File: src/rtl/axis_pkt_fifo.sv
// -----------------------------------------------------------------------------
// axis_pkt_fifo
//
// Store-and-forward AXI-Stream packet FIFO. A packet becomes visible to the
// read side only once its tlast beat has been written, so the consumer never
// sees a partial frame. The upstream is never stalled. If a packet runs into a
// full buffer, the whole packet is discarded and counted.
//
// Ports
//   aclk, aresetn        clock, synchronous active-low reset
//   s_axis_*             input stream (tdata, tkeep, tvalid, tlast, tready)
//   m_axis_*             registered output stream (tdata, tkeep, tvalid,
//                        tlast) and downstream tready
//   pkt_stored           committed packets whose tlast has not yet left
//   drop_count           dropped packets, saturating at all-ones
// -----------------------------------------------------------------------------
module axis_pkt_fifo #(
    parameter int TDATA_WIDTH = 32,
    parameter int DEPTH       = 16,
    parameter int CNT_WIDTH   = 16
) (
    input  logic                     aclk,
    input  logic                     aresetn,
    input  logic [TDATA_WIDTH-1:0]   s_axis_tdata,
    input  logic [TDATA_WIDTH/8-1:0] s_axis_tkeep,
    input  logic                     s_axis_tvalid,
    input  logic                     s_axis_tlast,
    output logic                     s_axis_tready,
    output logic [TDATA_WIDTH-1:0]   m_axis_tdata,
    output logic [TDATA_WIDTH/8-1:0] m_axis_tkeep,
    output logic                     m_axis_tvalid,
    output logic                     m_axis_tlast,
    input  logic                     m_axis_tready,
    output logic [CNT_WIDTH-1:0]     pkt_stored,
    output logic [CNT_WIDTH-1:0]     drop_count
);

    localparam int KEEP_WIDTH = TDATA_WIDTH / 8;
    localparam int AW         = $clog2(DEPTH);
    localparam int PW         = AW + 1;
    localparam int BEAT_W     = TDATA_WIDTH + KEEP_WIDTH + 1;
    localparam logic [PW-1:0] DEPTH_P = PW'(DEPTH);

    typedef enum logic {
        ST_PASS = 1'b0,
        ST_DROP = 1'b1
    } wr_state_e;

    wr_state_e state_q, state_d;

    // Pointers carry one extra wrap bit so full and empty are distinguishable.
    logic [PW-1:0] wr_ptr_q, wr_ptr_d;
    logic [PW-1:0] wr_commit_q, wr_commit_d;
    logic [PW-1:0] rd_ptr_q, rd_ptr_d;

    logic                   ready_q;
    logic [BEAT_W-1:0]      mem_q [DEPTH];
    logic [BEAT_W-1:0]      rd_beat;

    logic [TDATA_WIDTH-1:0] m_data_q;
    logic [KEEP_WIDTH-1:0]  m_keep_q;
    logic                   m_valid_q;
    logic                   m_last_q;
    logic [CNT_WIDTH-1:0]   pkt_stored_q;
    logic [CNT_WIDTH-1:0]   drop_count_q;

    logic accept;
    logic full;
    logic mem_we;
    logic commit;
    logic drop_inc;
    logic avail;
    logic load;
    logic pkt_dec;

    assign accept = s_axis_tvalid && ready_q;
    // Memory occupancy only; the output register is an extra slot on top.
    assign full   = (wr_ptr_q - rd_ptr_q) == DEPTH_P;

    // ------------------------------------------------------------------
    // Write FSM: state register
    // ------------------------------------------------------------------
    // NOTE: sequential state uses non-blocking assignments so every register
    // samples the pre-edge value of every other register.
    always_ff @(posedge aclk) begin
        if (!aresetn) begin
            state_q     <= ST_PASS;
            wr_ptr_q    <= '0;
            wr_commit_q <= '0;
            ready_q     <= 1'b0;
        end else begin
            state_q     <= state_d;
            wr_ptr_q    <= wr_ptr_d;
            wr_commit_q <= wr_commit_d;
            ready_q     <= 1'b1;
        end
    end

    // ------------------------------------------------------------------
    // Write FSM: next-state logic
    // ------------------------------------------------------------------
    // NOTE: every combinational output gets a default first, so no path
    // leaves it unassigned and no latch is inferred.
    always_comb begin
        state_d = state_q;
        if (accept) begin
            case (state_q)
                ST_PASS: if (full && !s_axis_tlast) state_d = ST_DROP;
                ST_DROP: if (s_axis_tlast)          state_d = ST_PASS;
                default:                            state_d = ST_PASS;
            endcase
        end
    end

    // ------------------------------------------------------------------
    // Write FSM: outputs (memory write, pointer moves, commit, drop)
    // ------------------------------------------------------------------
    always_comb begin
        mem_we      = 1'b0;
        commit      = 1'b0;
        drop_inc    = 1'b0;
        wr_ptr_d    = wr_ptr_q;
        wr_commit_d = wr_commit_q;
        if (accept) begin
            case (state_q)
                ST_PASS: begin
                    if (!full) begin
                        mem_we   = 1'b1;
                        wr_ptr_d = wr_ptr_q + PW'(1);
                        if (s_axis_tlast) begin
                            commit      = 1'b1;
                            wr_commit_d = wr_ptr_q + PW'(1);
                        end
                    end else begin
                        // Roll back whatever part of this packet was written.
                        wr_ptr_d = wr_commit_q;
                        drop_inc = s_axis_tlast;
                    end
                end
                ST_DROP: drop_inc = s_axis_tlast;
                default: ;
            endcase
        end
    end

    // ------------------------------------------------------------------
    // Packet storage
    // ------------------------------------------------------------------
    // NOTE: the storage array has no reset; the pointers define which
    // entries are meaningful, so clearing the contents buys nothing.
    always_ff @(posedge aclk) begin
        if (mem_we) begin
            mem_q[wr_ptr_q[AW-1:0]] <= {s_axis_tdata, s_axis_tkeep, s_axis_tlast};
        end
    end

    // ------------------------------------------------------------------
    // Read side: only beats behind wr_commit are eligible.
    // Writes never target rd_ptr's slot because full blocks them.
    // ------------------------------------------------------------------
    assign rd_beat  = mem_q[rd_ptr_q[AW-1:0]];
    assign avail    = rd_ptr_q != wr_commit_q;
    assign load     = avail && (!m_valid_q || m_axis_tready);
    assign rd_ptr_d = load ? rd_ptr_q + PW'(1) : rd_ptr_q;
    assign pkt_dec  = m_valid_q && m_axis_tready && m_last_q;

    always_ff @(posedge aclk) begin
        if (!aresetn) begin
            rd_ptr_q  <= '0;
            m_data_q  <= '0;
            m_keep_q  <= '0;
            m_last_q  <= 1'b0;
            m_valid_q <= 1'b0;
        end else begin
            rd_ptr_q <= rd_ptr_d;
            if (load) begin
                {m_data_q, m_keep_q, m_last_q} <= rd_beat;
                m_valid_q                      <= 1'b1;
            end else if (m_axis_tready) begin
                m_valid_q <= 1'b0;
            end
        end
    end

    // ------------------------------------------------------------------
    // Status counters
    // ------------------------------------------------------------------
    always_ff @(posedge aclk) begin
        if (!aresetn) begin
            pkt_stored_q <= '0;
            drop_count_q <= '0;
        end else begin
            case ({commit, pkt_dec})
                2'b10:   pkt_stored_q <= pkt_stored_q + CNT_WIDTH'(1);
                2'b01:   pkt_stored_q <= pkt_stored_q - CNT_WIDTH'(1);
                default: ;
            endcase
            if (drop_inc && (drop_count_q != '1)) begin
                drop_count_q <= drop_count_q + CNT_WIDTH'(1);
            end
        end
    end

    assign s_axis_tready = ready_q;
    assign m_axis_tdata  = m_data_q;
    assign m_axis_tkeep  = m_keep_q;
    assign m_axis_tvalid = m_valid_q;
    assign m_axis_tlast  = m_last_q;
    assign pkt_stored    = pkt_stored_q;
    assign drop_count    = drop_count_q;

endmodule

File: config.mk
export PLATFORM = ihp-sg13g2
export DESIGN_NAME = axis_pkt_fifo
export DESIGN_NICKNAME = d
export VERILOG_FILES = /design/src/rtl/axis_pkt_fifo.sv
export SDC_FILE = /design/constraint.sdc
export NUM_CORES = 1
export LEC_CHECK = 0
export ABC_AREA = 0
export BUFFER_PORTS_ARGS = -buffer_cell sg13g2_buf_2
export CAP_MARGIN = 0
export CORE_MARGIN = 25
export CORE_UTILIZATION = 55
export CTS_BUF_LIST = sg13g2_buf_8 sg13g2_buf_16
export CTS_CLUSTER_SIZE = 8
export DETAILED_ROUTE_END_ITERATION = 8
export PLACE_DENSITY = 0.86
export SYNTH_ARGS = -nofsm -noshare
export SYNTH_HDL_FRONTEND = slang
export SYNTH_SLANG_ARGS = --single-unit
export TNS_END_PERCENT = 100
File: constraint.sdc
create_clock -name aclk -period 2.29 [get_ports aclk]
set_input_delay 0.1145 -clock aclk [delete_from_list [all_inputs] [get_ports aclk]]
set_output_delay 0.1145 -clock aclk [all_outputs]
set_load 0.01 [all_outputs]
# Yosys cells after proc, flatten, opt, wreduce, memory -nomap -nowiden
# Memories as Yosys holds them, arrays and structs flattened. A register that Yosys moved wholly into a read port is not among the register bits.
# Cells that the tools add are included.
[classes]
n_reduce_logical = 14
muxes = 20
n_eq_ne = 5
n_addsub = 6
n_bitwise = 2
[ops]
columns = ["cell", "n"]
rows = [
  ["$add 16x1->16 const B", 2],
  ["$pmux 16 s2", 1],
  ["$mux 1", 16],
  ["$ne 16x16->1 const B", 1],
  ["$sub 16x1->16 const B", 1],
  ["$add 5x1->5 const B", 2],
  ["$logic_and 1x1->1", 6],
  ["$eq 5x5->1 const B", 1],
  ["$mux 5", 1],
  ["$ne 5x5->1", 1],
  ["$sub 5x5->5", 1],
  ["$pmux 1 s2", 2],
  ["$reduce_and 4->1", 1],
  ["$reduce_bool 2->1", 2],
  ["$logic_not 1->1", 3],
  ["$eq 2x1->1 const B", 1],
  ["$eq 2x2->1 const B", 1],
  ["$not 1->1", 2],
  ["$reduce_and 2->1", 1],
  ["$logic_or 1x1->1", 1],
]
[totals]
ramBits = 592
inputBits = 41
mem_count = 1
output_inout_bits = 71
elab_cells = 56
reg_bits = 50
[memory_table]
columns = ["name", "words", "width", "rd", "rd_ports_with_merged_regs", "wr", "line_no", "rtl"]
rows = [
  ["mem_q", 16, 37, 1, 1, 1, "57", "logic [BEAT_W-1:0] mem_q [DEPTH];"],
]

# Depth between registers and ports, before layout
# Gate-level depths: netlist (run 1).
[depth]
depth_word = 7
ltp_mapped = 11

# Worst setup path before layout (run 1)
# OpenSTA, ideal clock, no wires.
[synth_timing]
path_type = "reg-to-reg"
from = "reg wr_ptr_q[1]"
to = "mem mem_q[12][10] (netlist name)"
path_stages_with_launch = 12
period_less_slack_ps = 1404
path_buffers = 5
arrival_time_ps = 1286
slack_ps = 886
cell_sequence = "dfrbpq_1 -> buf_16 -> xor2_1 -> nor3_2 -> buf_8 -> and2_1 -> buf_8 -> nor4_2 -> nand3_1 -> buf_8 -> buf_16 -> mux2_1"
[synth_between]
elab_chain_cells = 7
[synth_rtl]
columns = ["element", "line_no", "rtl"]
rows = [
  ["start: declaration", "52", "logic [PW-1:0] wr_ptr_q, wr_ptr_d;"],
  ["start signal: assignment", "93", "wr_ptr_q <= wr_ptr_d;"],
  ["$sub 5x5->5", "78", "assign full = (wr_ptr_q - rd_ptr_q) == DEPTH_P;"],
  ["$eq 5x5->1", "78", ""],
  ["$mux 1", "127", "if (!full) begin"],
  ["$mux 1", "125", "case (state_q)"],
  ["$mux 1", "124", "if (accept) begin"],
  ["$mux 1", "152", "if (mem_we) begin"],
  ["$mux 1 (not written as such)", "153", "mem_q[wr_ptr_q[AW-1:0]] <= {s_axis_tdata, s_axis_tkeep, s_axis_tlast};"],
  ["end: declaration", "57", ""],
]
# Several ways; a longest one is shown, not always the timed one.

# Worst setup path after layout (run 1)
[layout_timing]
from = "reg rd_ptr_q[0]"
to = "reg m_data_q[13] (netlist: m_axis_tdata[13]), read port of mem_q"
[layout_between]
elab_chain_cells = 2
[layout_rtl]
columns = ["element", "line_no", "rtl"]
rows = [
  ["start: declaration", "54", "logic [PW-1:0] rd_ptr_q, rd_ptr_d;"],
  ["start signal: assignment", "175", "rd_ptr_q <= rd_ptr_d;"],
  ["$ne 5x5->1", "162", "assign avail = rd_ptr_q != wr_commit_q;"],
  ["$logic_and 1x1->1", "163", "assign load = avail && (!m_valid_q || m_axis_tready);"],
  ["end: declaration", "60", "logic [TDATA_WIDTH-1:0] m_data_q;"],
]
# Several ways; a longest one is shown, not always the timed one.
# A chain may end at the register's enable or synchronous reset.

==> reports/summary.log, run 1 <==
qor: clocking.cts_setup_buffers 0
qor: synth.synthesis.area_per_instance 26.82 µm²
qor: sta.grt_setup_unrepaired no
qor: critical_path.cp_data_required_time 2520 ps
qor: floorplan.die-area 0.1409 mm²
qor: sta.drv_fanout 1
qor: status.run_status finished with violations
qor: global_route.grt_max_degree 17
qor: clocking.tritoncts_clock_tree built
qor: routing.antenna_left 0
qor: clocking.tritoncts.num_buffers 102
qor: synth.synth.distinct_cells 37
qor: sta.tightest_slew 824.9 ps
qor: routing.drcViolationCount 0
qor: routing.metal3WireLength 47530 µm
qor: power_and_ir_drop.p_int 27.64 mW
qor: synth.mappedNetlistArea 0.05824 mm²
qor: floorplan.dieHeight 375.4 µm
qor: routing.totalWireLength 112400 µm
qor: clocking.max-clock-path-buffers 3
qor: power_and_ir_drop.p_leak 2787 nW
qor: floorplan.floorplan.core_area 0.1044 mm²
qor: critical_path.timing.critical_path.slowest_stage_cell buf_1
qor: clocking.tritoncts_num_sinks 679
qor: sta.final.period_utilization 95.72%
qor: synth.ys_warn_count 1
qor: power_and_ir_drop.power_per_cell_area 490.4 mW/mm²
qor: critical_path.timing.critical_path.to_type flip-flop
qor: place.gp_congestion 0.4868
qor: critical_path.cp_common_cell buf_1
qor: cells_and_area.nFillCells 4298
qor: sta.final-max-slew-violation-count 0
qor: status.violations_in_the_final_reports max-fanout violations
qor: place.dp_hpwl 79620 µm
qor: clocking.clk_latency_worst_skew_pair 360 ps
qor: synth.synth_most_common_cell dfrbpq_1
qor: global_route.global_route.overflow_total 0
qor: critical_path.critical_path.max_stage_delay 420 ps
qor: global_route.vias_in_the_first_global_route 20930
qor: routing.drtIter0Drc 1083
qor: cells_and_area.number_of_nets_at_the_end_of_the_flow 3152
qor: global_route.initial_antenna_violation_count 0
qor: global_route.grt_first_pass_wirelength 168200 µm
qor: critical_path.critPathTopFamily buffers and inverters
qor: routing.drt-metal2-wl 60870 µm
qor: sta.hold_violations 0
qor: power_and_ir_drop.clkPwrFrac 31.8%
qor: floorplan.initial_standard_cell_utilization_of_the_core 55.78%
qor: job.max-cap-violations 0
qor: sta.clock.fmax 456.2 MHz
qor: routing.top_layer_used Metal5
qor: sta.setup_skew_after_layout 23.38 ps
qor: synth.post-synth-top-area-fraction 57.12%
qor: synth.synth_seq_cells 679
qor: critical_path.path_buf_inv 3
qor: clocking.clk_root_buffer_cell buf_16
qor: synth.post_synth_main_area_contributors dfrbpq_1 57%, mux2_1 19%, mux4_1 9.7%, buf_16 1.8%, buf_1 1.7%
qor: sta.setup_viol 0
qor: synth.synth-seq-area-share 57.12%
qor: clocking.cts-htree-levels 4
qor: hold_path.holdCritPathClass in -> reg
qor: synth.synth_common_cells 679 x dfrbpq_1, 605 x mux2_1, 148 x mux4_1
qor: synth.prevailing_post_synth_register_cell dfrbpq_1
qor: floorplan.floorplan.tapcells 0
qor: critical_path.cp_data_arrival_time 2420 ps
qor: power_and_ir_drop.p_sw 5.929 mW
qor: cells_and_area.fraction_of_layout_instances_using_a_drive_strength_above_1 9.548%
qor: routing.vias_per_instance 6.404
qor: floorplan.rows 85
qor: power_and_ir_drop.peakVddDrop 9565 µV
qor: synth.synthesis.instances 2171
qor: sta.period_needed 2192 ps
qor: power_and_ir_drop.sw_frac_of_total 17.66%
qor: power_and_ir_drop.power_frac_comb 16.3%
qor: power_and_ir_drop.post-layout-total-power 33.57 mW
qor: cells_and_area.areaGrowthSynthToFinish 17.53%
qor: clocking.path_clk_slew 20 ps
qor: floorplan.ioPinCount 112
qor: critical_path.crit_path_max_fanout 8
qor: routing.route.metal4.wl 3920 µm
qor: routing.detailedRoute.firstPassIterationCount 5
qor: place.io_port_bufs 111
qor: clocking.cts.hold.buffers_added 30
qor: routing.routed-via-count 19990
qor: critical_path.setup.worst_path.start_class flip-flop
qor: global_route.groute.usage.overall 10.19%
qor: cells_and_area.antenna_cells_inserted 0
qor: critical_path.cp_cell_sequence buf_1 -> buf_1 -> buf_1 -> mux4_1 -> a22oi_1 -> a21oi_1 -> nand2b_1
qor: critical_path.category_of_the_critical_setup_timing_path reg -> reg
qor: floorplan.die_w 375.4 µm
qor: synth.library_cell_with_the_largest_summed_area_after_synthesis dfrbpq_1
qor: sta.max-slew-margin-rel 67.10%
qor: sta.setup_tns_final 0 ps
qor: power_and_ir_drop.p_seq_share 52.0%
qor: clocking.cts_repair_resize_count 0
qor: routing.wl_per_cell 36.01 µm
## state kept, by name (all words and copies together) (netlist names), 4 cells and up
name	cells
pkt_stored	16
wr_ptr_q	5
m_axis_tdata	32
mem_q	592
drop_count	16
wr_commit_q	5
m_axis_tkeep	4
rd_ptr_q	5
## power groups by stage
stage,Clock [mW],Combinational (mW),Sequential [mW]
floorplan,0,4.40,17.5
global placement,0,5.28,17.5
detailed placement,0,5.34,17.6
CTS,10.7,5.42,17.4
global route,11.1,5.71,17.5
finish,10.7,5.46,17.4
## area by class of cell
cell class              count  area, µm²  area share (%)
flip-flops and latches    679      33260           48.60
multi-input cells        1219      21210           30.99
clock inverters             1      5.443        0.007952
repair buffers            418       3848           5.622
tie cells                 679       4928           7.199
inverters                  12      65.32         0.09543
clock buffers             113       5126           7.488
## placed cells by master, fill, tap and decap left out
cell type,instances
a21oi_2,1
nor3_1,22
buf_4,6
or3_2,1
o21ai_1,14
a21oi_1,52
a22oi_1,88
nand3_1,62
nor2_2,8
dlygate4sd3_1,30
buf_16,113
mux4_1,148
dfrbpq_1,679
xnor2_1,7
nor4_2,2
nor2b_1,4
nor4_1,4
nand3b_1,4
a21o_1,5
nand2_1,18
nor3_2,3
buf_2,149
or2_1,2
nand2_2,1
xor2_1,20
and4_1,1
or4_1,1
nand2b_1,41
buf_8,14
and2_1,23
inv_1,13
or3_1,4
mux2_1,605
buf_1,219
nor2_1,55
nand4_1,16
and3_1,7
tiehi,679
## path summary, 6_finish.rpt
path                            startpoint                             to  slack [ps]  depth (start not counted)
max reg2reg       rd_ptr_q[0]$_SDFFE_PN0P_  m_axis_tdata[13]$_SDFFE_PN0P_         100                          7
max               rd_ptr_q[0]$_SDFFE_PN0P_  m_axis_tdata[13]$_SDFFE_PN0P_         100                          7
min reg2reg  m_axis_tdata[26]$_SDFFE_PN0P_  m_axis_tdata[26]$_SDFFE_PN0P_         290                          2
min                                aresetn          s_axis_tready$_DFF_P_          90                          2
## logic make-up (layout without fill, tap and decap cells)
family / Yosys count / count (layout) / share of synthesized area (%)
compound gates: 160 / 160 / 2.802
xor+xnor: 27 / 27 / 0.6730
buf+inv: 272 / 544 / 6.446
flops: 679 / 679 / 57.12
mux: 753 / 753 / 28.53
other cells: 1 / 679 / 0.01246
simple gates: 279 / 279 / 4.412
## metrics by stage
stage	hold WS, ps	util [%]	std cells	worst slack [ps]	instance area, µm²
2_1_floorplan	146.7	-	2849	885.9	63160
5_1_grt	36.21	65.56	3121	28.81	68450
4_1_cts	9.385	65.56	3121	127.0	68450
3_3_place_gp	283.5	60.17	2977	132.3	62830
3_5_place_dp	289.7	60.17	2977	126.2	62830
6_report	86.47	65.56	3121	98.05	68450
## layer usage
layer | track usage [%] | up-vias
Metal1 | - | 9844
Metal3 | 15.56 | 534
Metal2 | 25.85 | 9597
Metal4 | 0.3873 | 13
Metal5 | 0 | -
Note: power is estimated with default switching activity, not from simulation.
==> run 2: changes to the inputs <==
Settings changed: CELL_PAD_IN_SITES_DETAIL_PLACEMENT from default to 1, CELL_PAD_IN_SITES_GLOBAL_PLACEMENT from default to 2, CORE_UTILIZATION 55 to 51, PLACE_DENSITY 0.86 to 0.95.
==> reports/summary.log, run 2 (synthesis results as in run 1) <==
qor: global_route.global_route.overflow_total 0 [unchanged]
qor: routing.antenna_left 0 [unchanged]
qor: floorplan.ioPinCount 112 [unchanged]
qor: clocking.path_clk_slew 20 ps [about the same]
qor: clocking.cts_setup_buffers 0 [unchanged]
qor: power_and_ir_drop.p_leak 2996 nW [+7.5%]
qor: power_and_ir_drop.power_per_cell_area 492.2 mW/mm² [+0.37%]
qor: sta.period_needed 2150 ps [-41.78 ps]
qor: critical_path.crit_path_max_fanout 7 [-1]
qor: critical_path.critPathTopFamily buffers and inverters
qor: routing.route.metal4.wl 2132 µm [-46%]
qor: global_route.globalRoutemetal2Util 27.00% [+1.2 points]
qor: floorplan.die-area 0.1505 mm² [+6.8%]
qor: clocking.cts-htree-levels 4 [unchanged]
qor: status.violations_in_the_final_reports max-fanout violations
qor: cells_and_area.areaGrowthSynthToFinish 17.83%
qor: cells_and_area.nFillCells 6286 [+46%]
qor: routing.wl_per_cell 38.64 µm [+7.3%]
qor: status.run_status finished with violations
qor: global_route.initial_antenna_violation_count 0 [unchanged]
qor: critical_path.cp.depth 8 [+1]
qor: critical_path.category_of_the_critical_setup_timing_path reg -> reg
qor: cells_and_area.fraction_of_layout_instances_using_a_drive_strength_above_1 9.660% [+0.11 points]
qor: critical_path.worst_r2r_path_depth 8 [+1]
qor: critical_path.cp_data_required_time 2520 ps [about the same]
qor: floorplan.dieHeight 387.9 µm [+3.3%]
qor: global_route.grt.metal3_usage 15.80% [+0.24 points]
qor: sta.final.period_utilization 93.89% [-1.8 points]
qor: cells_and_area.layout.cells.most_common_list 679 x dfrbpq_1, 679 x tiehi, 605 x mux2_1
qor: cells_and_area.largest_reg_flops 592 [unchanged]
qor: cells_and_area.number_of_nets_at_the_end_of_the_flow 3178 [+0.82%]
qor: sta.setup_skew_after_layout 8.923 ps [-14.45 ps]
qor: place.gp_congestion 0.4820 [-0.99%]
qor: place.io_port_bufs 111 [unchanged]
qor: clocking.tritoncts.num_buffers 102 [unchanged]
qor: critical_path.cp_cell_sequence buf_1 -> buf_1 -> buf_1 -> buf_1 -> mux4_1 -> a22oi_1 -> a21oi_1 -> nand2b_1
qor: clocking.clk_root_buffer_cell buf_16
qor: clocking.clk_latency_worst_skew_pair 350 ps [about the same]
qor: critical_path.setup.worst_path.start_class flip-flop
qor: sta.setup_tns_final 0 ps [unchanged]
qor: clocking.tritoncts_num_sinks 679 [unchanged]
qor: sta.setup_viol 0 [unchanged]
qor: critical_path.timing.critical_path.to_type flip-flop
qor: routing.totalWireLength 121600 µm [+8.2%]
qor: hold_path.holdCritPathClass in -> reg
qor: global_route.grt_max_degree 17 [unchanged]
qor: job.max-cap-violations 0 [unchanged]
qor: global_route.globalRoutemetal4Util 0.1205% [-0.27 points]
qor: critical_path.critical_path.max_stage_delay 430 ps [about the same]
qor: sta.hold_violations 0 [unchanged]
qor: routing.drtIter0Drc 1001 [-7.6%]
qor: sta.max-slew-margin-rel 67.98% [+0.88 points]
qor: cells_and_area.antenna_cells_inserted 0 [unchanged]
qor: floorplan.floorplan.core_area 0.1135 mm² [+8.7%]
qor: floorplan.die_w 387.9 µm [+3.3%]
qor: global_route.grt_first_pass_wirelength 180200 µm [+7.1%]
qor: sta.tightest_slew 802.8 ps [-22.11 ps]
qor: clocking.tritoncts_clock_tree built
qor: routing.drt-metal2-wl 68530 µm [+13%]
qor: routing.routed-via-count 19880 [-0.54%]
qor: floorplan.rows 89 [+4.7%]
qor: routing.metal3WireLength 50920 µm [+7.1%]
qor: global_route.vias_in_the_first_global_route 21710 [+3.7%]
qor: routing.drcViolationCount 0 [unchanged]
qor: place.placedCellCount 2998 [+0.71%]
qor: sta.clock.fmax 465.1 MHz [+1.9%]
qor: routing.detailedRoute.firstPassIterationCount 4 [-1]
qor: hold_path.hold_path_depth 2 [unchanged]
qor: clocking.max-clock-path-buffers 3 [unchanged]
qor: critical_path.timing.critical_path.slowest_stage_cell buf_1
qor: cells_and_area.final_cells 3147 [+0.83%]
qor: routing.vias_per_instance 6.317 [-1.4%]
qor: floorplan.initial_standard_cell_utilization_of_the_core 51.30% [-4.5 points]
qor: critical_path.cp_common_cell buf_1
qor: floorplan.floorplan.tapcells 0 [unchanged]
qor: critical_path.cp_data_arrival_time 2380 ps [-40 ps]
qor: place.dp_hpwl 87850 µm [+10%]
qor: critical_path.path_buf_inv 4 [+1]
qor: sta.drv_fanout 1 [unchanged]
qor: global_route.groute.usage.overall 10.45% [+0.26 points]
qor: sta.final-max-slew-violation-count 0 [unchanged]
qor: sta.grt_setup_unrepaired no
qor: global_route.layer_carrying_the_most_global_route_usage Metal2
qor: power_and_ir_drop.peakVddDrop 10070 µV [+5.2%]
==> run 2: changes by cell type in the layout (fill, tap and decap cells not counted) <==
cell,delta
nor2_2,+1
buf_4,+4
nor3_2,+1
nor2_1,-1
buf_1,+17
buf_2,+7
dlygate4sd3_1,+5
buf_8,-7
nor3_1,-1
==> run 2: timing repair <==
action / in CTS / in global routing
endpoints found under the hold margin: 73 / 0
hold buffers: 35 / 0
endpoints found under the setup margin: 11 / 4
resized for setup: 3 / 3
==> run 2: area by class of cell <==
type | count | area, µm² | area share (%)
repair buffers | 444 | 4010 | 5.843
tie cells | 679 | 4928 | 7.181
multi-input cells | 1219 | 21220 | 30.93
flip-flops and latches | 679 | 33260 | 48.47
clock buffers | 113 | 5126 | 7.470
inverters | 12 | 65.32 | 0.09519
clock inverters | 1 | 5.443 | 0.007932
==> run 2: worst paths after layout <==
path	start	endpoint	slack, ps
setup / recovery	rd_ptr_q[0]$_SDFFE_PN0P_	m_axis_tkeep[0]$_SDFFE_PN0P_	140
hold / removal	aresetn	s_axis_tready$_DFF_P_	100
setup reg to reg	rd_ptr_q[0]$_SDFFE_PN0P_	m_axis_tkeep[0]$_SDFFE_PN0P_	140
hold reg to reg	m_axis_tdata[2]$_SDFFE_PN0P_	m_axis_tdata[2]$_SDFFE_PN0P_	290
==> run 2: where the power goes <==
group,switching (mW),internal (mW)
Sequential,0.331,17.1
Combinational,2.17,3.40
Clock,3.62,7.16
==> run 2: stage by stage <==
step / power, mW / instance area, µm² / utilization [%] / hold WS, ps / worst slack, ps
2_1_floorplan: 21.87 / 63160 / - / 146.7 / 885.9
3_3_place_gp: 22.91 / 62900 / 55.41 / 282.5 / 57.08
3_5_place_dp: 23.01 / 62900 / 55.41 / 289.0 / 16.53
4_1_cts: 33.82 / 68620 / 60.44 / 51.07 / 77.68
5_1_grt: 34.59 / 68620 / 60.45 / 70.57 / 37.12
6_report: 33.78 / 68620 / 60.45 / 100.7 / 139.8
==> run 2: routing by layer <==
metal | part of all wire [%] | vias up
Metal1 | - | 9898
Metal2 | 56 | 9687
Metal3 | 42 | 295
Metal4 | 1.8 | 0
Metal5 | 0 | -
==> run 3: changes to the inputs <==
Settings changed: CORE_UTILIZATION 51 to 50.
==> reports/summary.log, run 3 (synthesis results as in run 1) <==
qor: status.run_status finished with violations
qor: status.violations_in_the_final_reports max-fanout violations
qor: routing.vias_per_instance 6.305 [-0.19%]
qor: global_route.vias_in_the_first_global_route 21720 [+0.074%]
qor: clocking.tritoncts_clock_tree built
qor: cells_and_area.final_design_area_no_fill 0.06852 mm² [-0.15%]
qor: global_route.grt_first_pass_wirelength 178700 µm [-0.83%]
qor: critical_path.cp_data_required_time 2510 ps [about the same]
qor: critical_path.critPathTopFamily buffers and inverters
qor: critical_path.critical_path.max_stage_delay 400 ps [-30 ps]
qor: global_route.initial_antenna_violation_count 0 [unchanged]
qor: sta.setup_skew_after_layout 22.01 ps [+13.09 ps]
qor: cells_and_area.fraction_of_layout_instances_using_a_drive_strength_above_1 9.215% [-0.44 points]
qor: critical_path.setup.worst_path.start_class flip-flop
qor: cells_and_area.layout.cells.most_common_list 679 x dfrbpq_1, 679 x tiehi, 605 x mux2_1
qor: cells_and_area.nFillCells 6393 [+1.7%]
qor: sta.tightest_slew 730.7 ps [-72.13 ps]
qor: routing.drt-metal2-wl 68340 µm [-0.27%]
qor: critical_path.timing.critical_path.slowest_stage_cell buf_1
qor: sta.final.period_utilization 91.50% [-2.4 points]
qor: floorplan.initial_standard_cell_utilization_of_the_core 50.79% [-0.51 points]
qor: power_and_ir_drop.p_int 27.68 mW [+0.10%]
qor: sta.drv_fanout 1 [unchanged]
qor: clocking.clk_latency_worst_skew_pair 360 ps [about the same]
qor: critical_path.category_of_the_critical_setup_timing_path reg -> reg
qor: routing.antenna_left 0 [unchanged]
qor: clocking.cts-htree-levels 4 [unchanged]
qor: routing.routed-via-count 19840 [-0.19%]
qor: floorplan.rows 89 [unchanged]
qor: critical_path.cp_common_cell buf_1
qor: place.detailedPlace.worstSlack 226.0 ps [+209.5 ps]
qor: power_and_ir_drop.p_seq_share 51.6% [about the same]
qor: sta.timing.hold.ws 83.12 ps [-17.60 ps]
qor: sta.final-max-slew-violation-count 0 [unchanged]
qor: sta.grt_setup_unrepaired no
qor: cells_and_area.areaGrowthSynthToFinish 17.66%
qor: floorplan.dieHeight 391.3 µm [+0.87%]
qor: clocking.max-clock-path-buffers 3 [unchanged]
qor: cells_and_area.number_of_nets_at_the_end_of_the_flow 3178 [unchanged]
qor: power_and_ir_drop.sw_frac_of_total 18.11% [about the same]
qor: floorplan.ioPinCount 112 [unchanged]
qor: routing.metal3WireLength 48710 µm [-4.3%]
qor: clocking.tritoncts_num_sinks 679 [unchanged]
qor: power_and_ir_drop.power_frac_comb 16.6% [about the same]
qor: routing.detailedRoute.firstPassIterationCount 5 [+1]
qor: routing.drcViolationCount 0 [unchanged]
qor: routing.wl_per_cell 38.20 µm [-1.1%]
qor: sta.setup_viol 0 [unchanged]
qor: routing.drtIter0Drc 1094 [+9.3%]
qor: sta.period_needed 2095 ps [-54.81 ps]
qor: global_route.global_route.overflow_total 0 [unchanged]
qor: sta.hold_violations 0 [unchanged]
qor: critical_path.path_buf_inv 3 [-1]
qor: power_and_ir_drop.p_leak 3060 nW [+2.1%]
qor: place.dp_hpwl 86230 µm [-1.9%]
qor: power_and_ir_drop.power_per_cell_area 493.4 mW/mm² [+0.24%]
qor: cells_and_area.largest_reg_flops 592 [unchanged]
qor: routing.route.metal4.wl 3098 µm [+45%]
qor: routing.totalWireLength 120200 µm [-1.1%]
qor: sta.worst_slack 194.6 ps [+54.81 ps]
qor: place.io_port_bufs 111 [unchanged]
qor: clocking.cts_repair_resize_count 0 [-3]
qor: floorplan.die-area 0.1531 mm² [+1.7%]
qor: floorplan.die_w 391.3 µm [+0.87%]
qor: sta.setup_tns_final 0 ps [unchanged]
qor: power_and_ir_drop.p_sw 6.122 mW [about the same]
qor: sta.max-slew-margin-rel 70.86% [+2.9 points]
qor: power_and_ir_drop.peakVddDrop 9964 µV [-1.0%]
qor: hold_path.holdCritPathClass in -> reg
qor: sta.clock.fmax 477.2 MHz [+2.6%]
qor: clocking.clk_root_buffer_cell buf_16
qor: job.max-cap-violations 0 [unchanged]
qor: cells_and_area.antenna_cells_inserted 0 [unchanged]
qor: critical_path.timing.critical_path.to_type flip-flop
qor: clocking.path_clk_slew 30 ps [about the same]
qor: critical_path.cp_cell_sequence buf_1 -> buf_1 -> buf_1 -> mux4_1 -> a22oi_1 -> a21oi_1 -> nand2b_1
qor: critical_path.cp_data_arrival_time 2310 ps [-70 ps]
qor: global_route.groute.usage.overall 10.09% [-0.36 points]
qor: power_and_ir_drop.clkPwrFrac 31.8% [about the same]
qor: place.gp_congestion 0.4870 [+1.0%]
qor: critical_path.crit_path_max_fanout 8 [+1]
qor: floorplan.floorplan.core_area 0.1147 mm² [+1.0%]
qor: clocking.tritoncts.num_buffers 102 [unchanged]
qor: place.detailed_place.area 0.06287 mm² [about the same]
qor: global_route.grt_max_degree 17 [unchanged]
qor: floorplan.floorplan.tapcells 0 [unchanged]
## run 3: cell count changes in the layout (fill, tap and decap cells not counted), sizes merged
cell | previous run | this run
buf | 522 | 525
dlygate4sd3 | 35 | 32
## run 3: power by group through the flow
stage / Clock [mW] / Sequential (mW) / Combinational (mW)
final: 10.8 / 17.4 / 5.62
after detailed placement: 0 / 17.6 / 5.53
after global routing: 11.2 / 17.5 / 5.91
after floorplan: 0 / 17.5 / 4.40
after global placement: 0 / 17.5 / 5.45
after CTS: 10.8 / 17.4 / 5.60
## run 3: cell type report
type	instances	area, µm²	area share [%]
Sequential cell	679	33260	48.55
Multi-Input combinational cell	1219	21210	30.96
Clock buffer	113	5126	7.481
Tie cell	679	4928	7.192
Timing Repair Buffer	444	3919	5.720
Inverter	12	65.32	0.09533
Clock inverter	1	5.443	0.007944
## run 3: path summary, 6_finish.rpt
kind | slack, ps | cells past startpoint | start | to
max | 190 | 7 | rd_ptr_q[0]$_SDFFE_PN0P_ | m_axis_tdata[23]$_SDFFE_PN0P_
min reg2reg | 290 | 2 | m_axis_tdata[7]$_SDFFE_PN0P_ | m_axis_tdata[7]$_SDFFE_PN0P_
min | 80 | 2 | s_axis_tlast | mem_q[8][0]$_DFFE_PP_
max reg2reg | 190 | 7 | rd_ptr_q[0]$_SDFFE_PN0P_ | m_axis_tdata[23]$_SDFFE_PN0P_
## run 3: per-layer routing
metal   vias up  global-route usage (%)  share of wire [%]
Metal3      352                   14.77                 41
Metal1     9892                       -                  -
Metal4        4                  0.4389                2.6
Metal5        -                       0              0.042
Metal2     9595                   26.33                 57
## run 3: through the flow
| step | cells | utilization (%) | total power, mW |
|---|---|---|---|
| final | 3147 | 59.76 | 33.81 |
| after global routing | 3147 | 59.76 | 34.63 |
| after CTS | 3147 | 59.76 | 33.85 |
| after detailed placement | 3001 | 54.83 | 23.08 |
| after global placement | 3001 | 54.83 | 22.97 |
| after floorplan | 2849 | - | 21.87 |
## run 3: what timing repair did
action                    CTS  global route
hold buffers               32             0
setup buffers               0             0
hold endpoints to repair   68             0
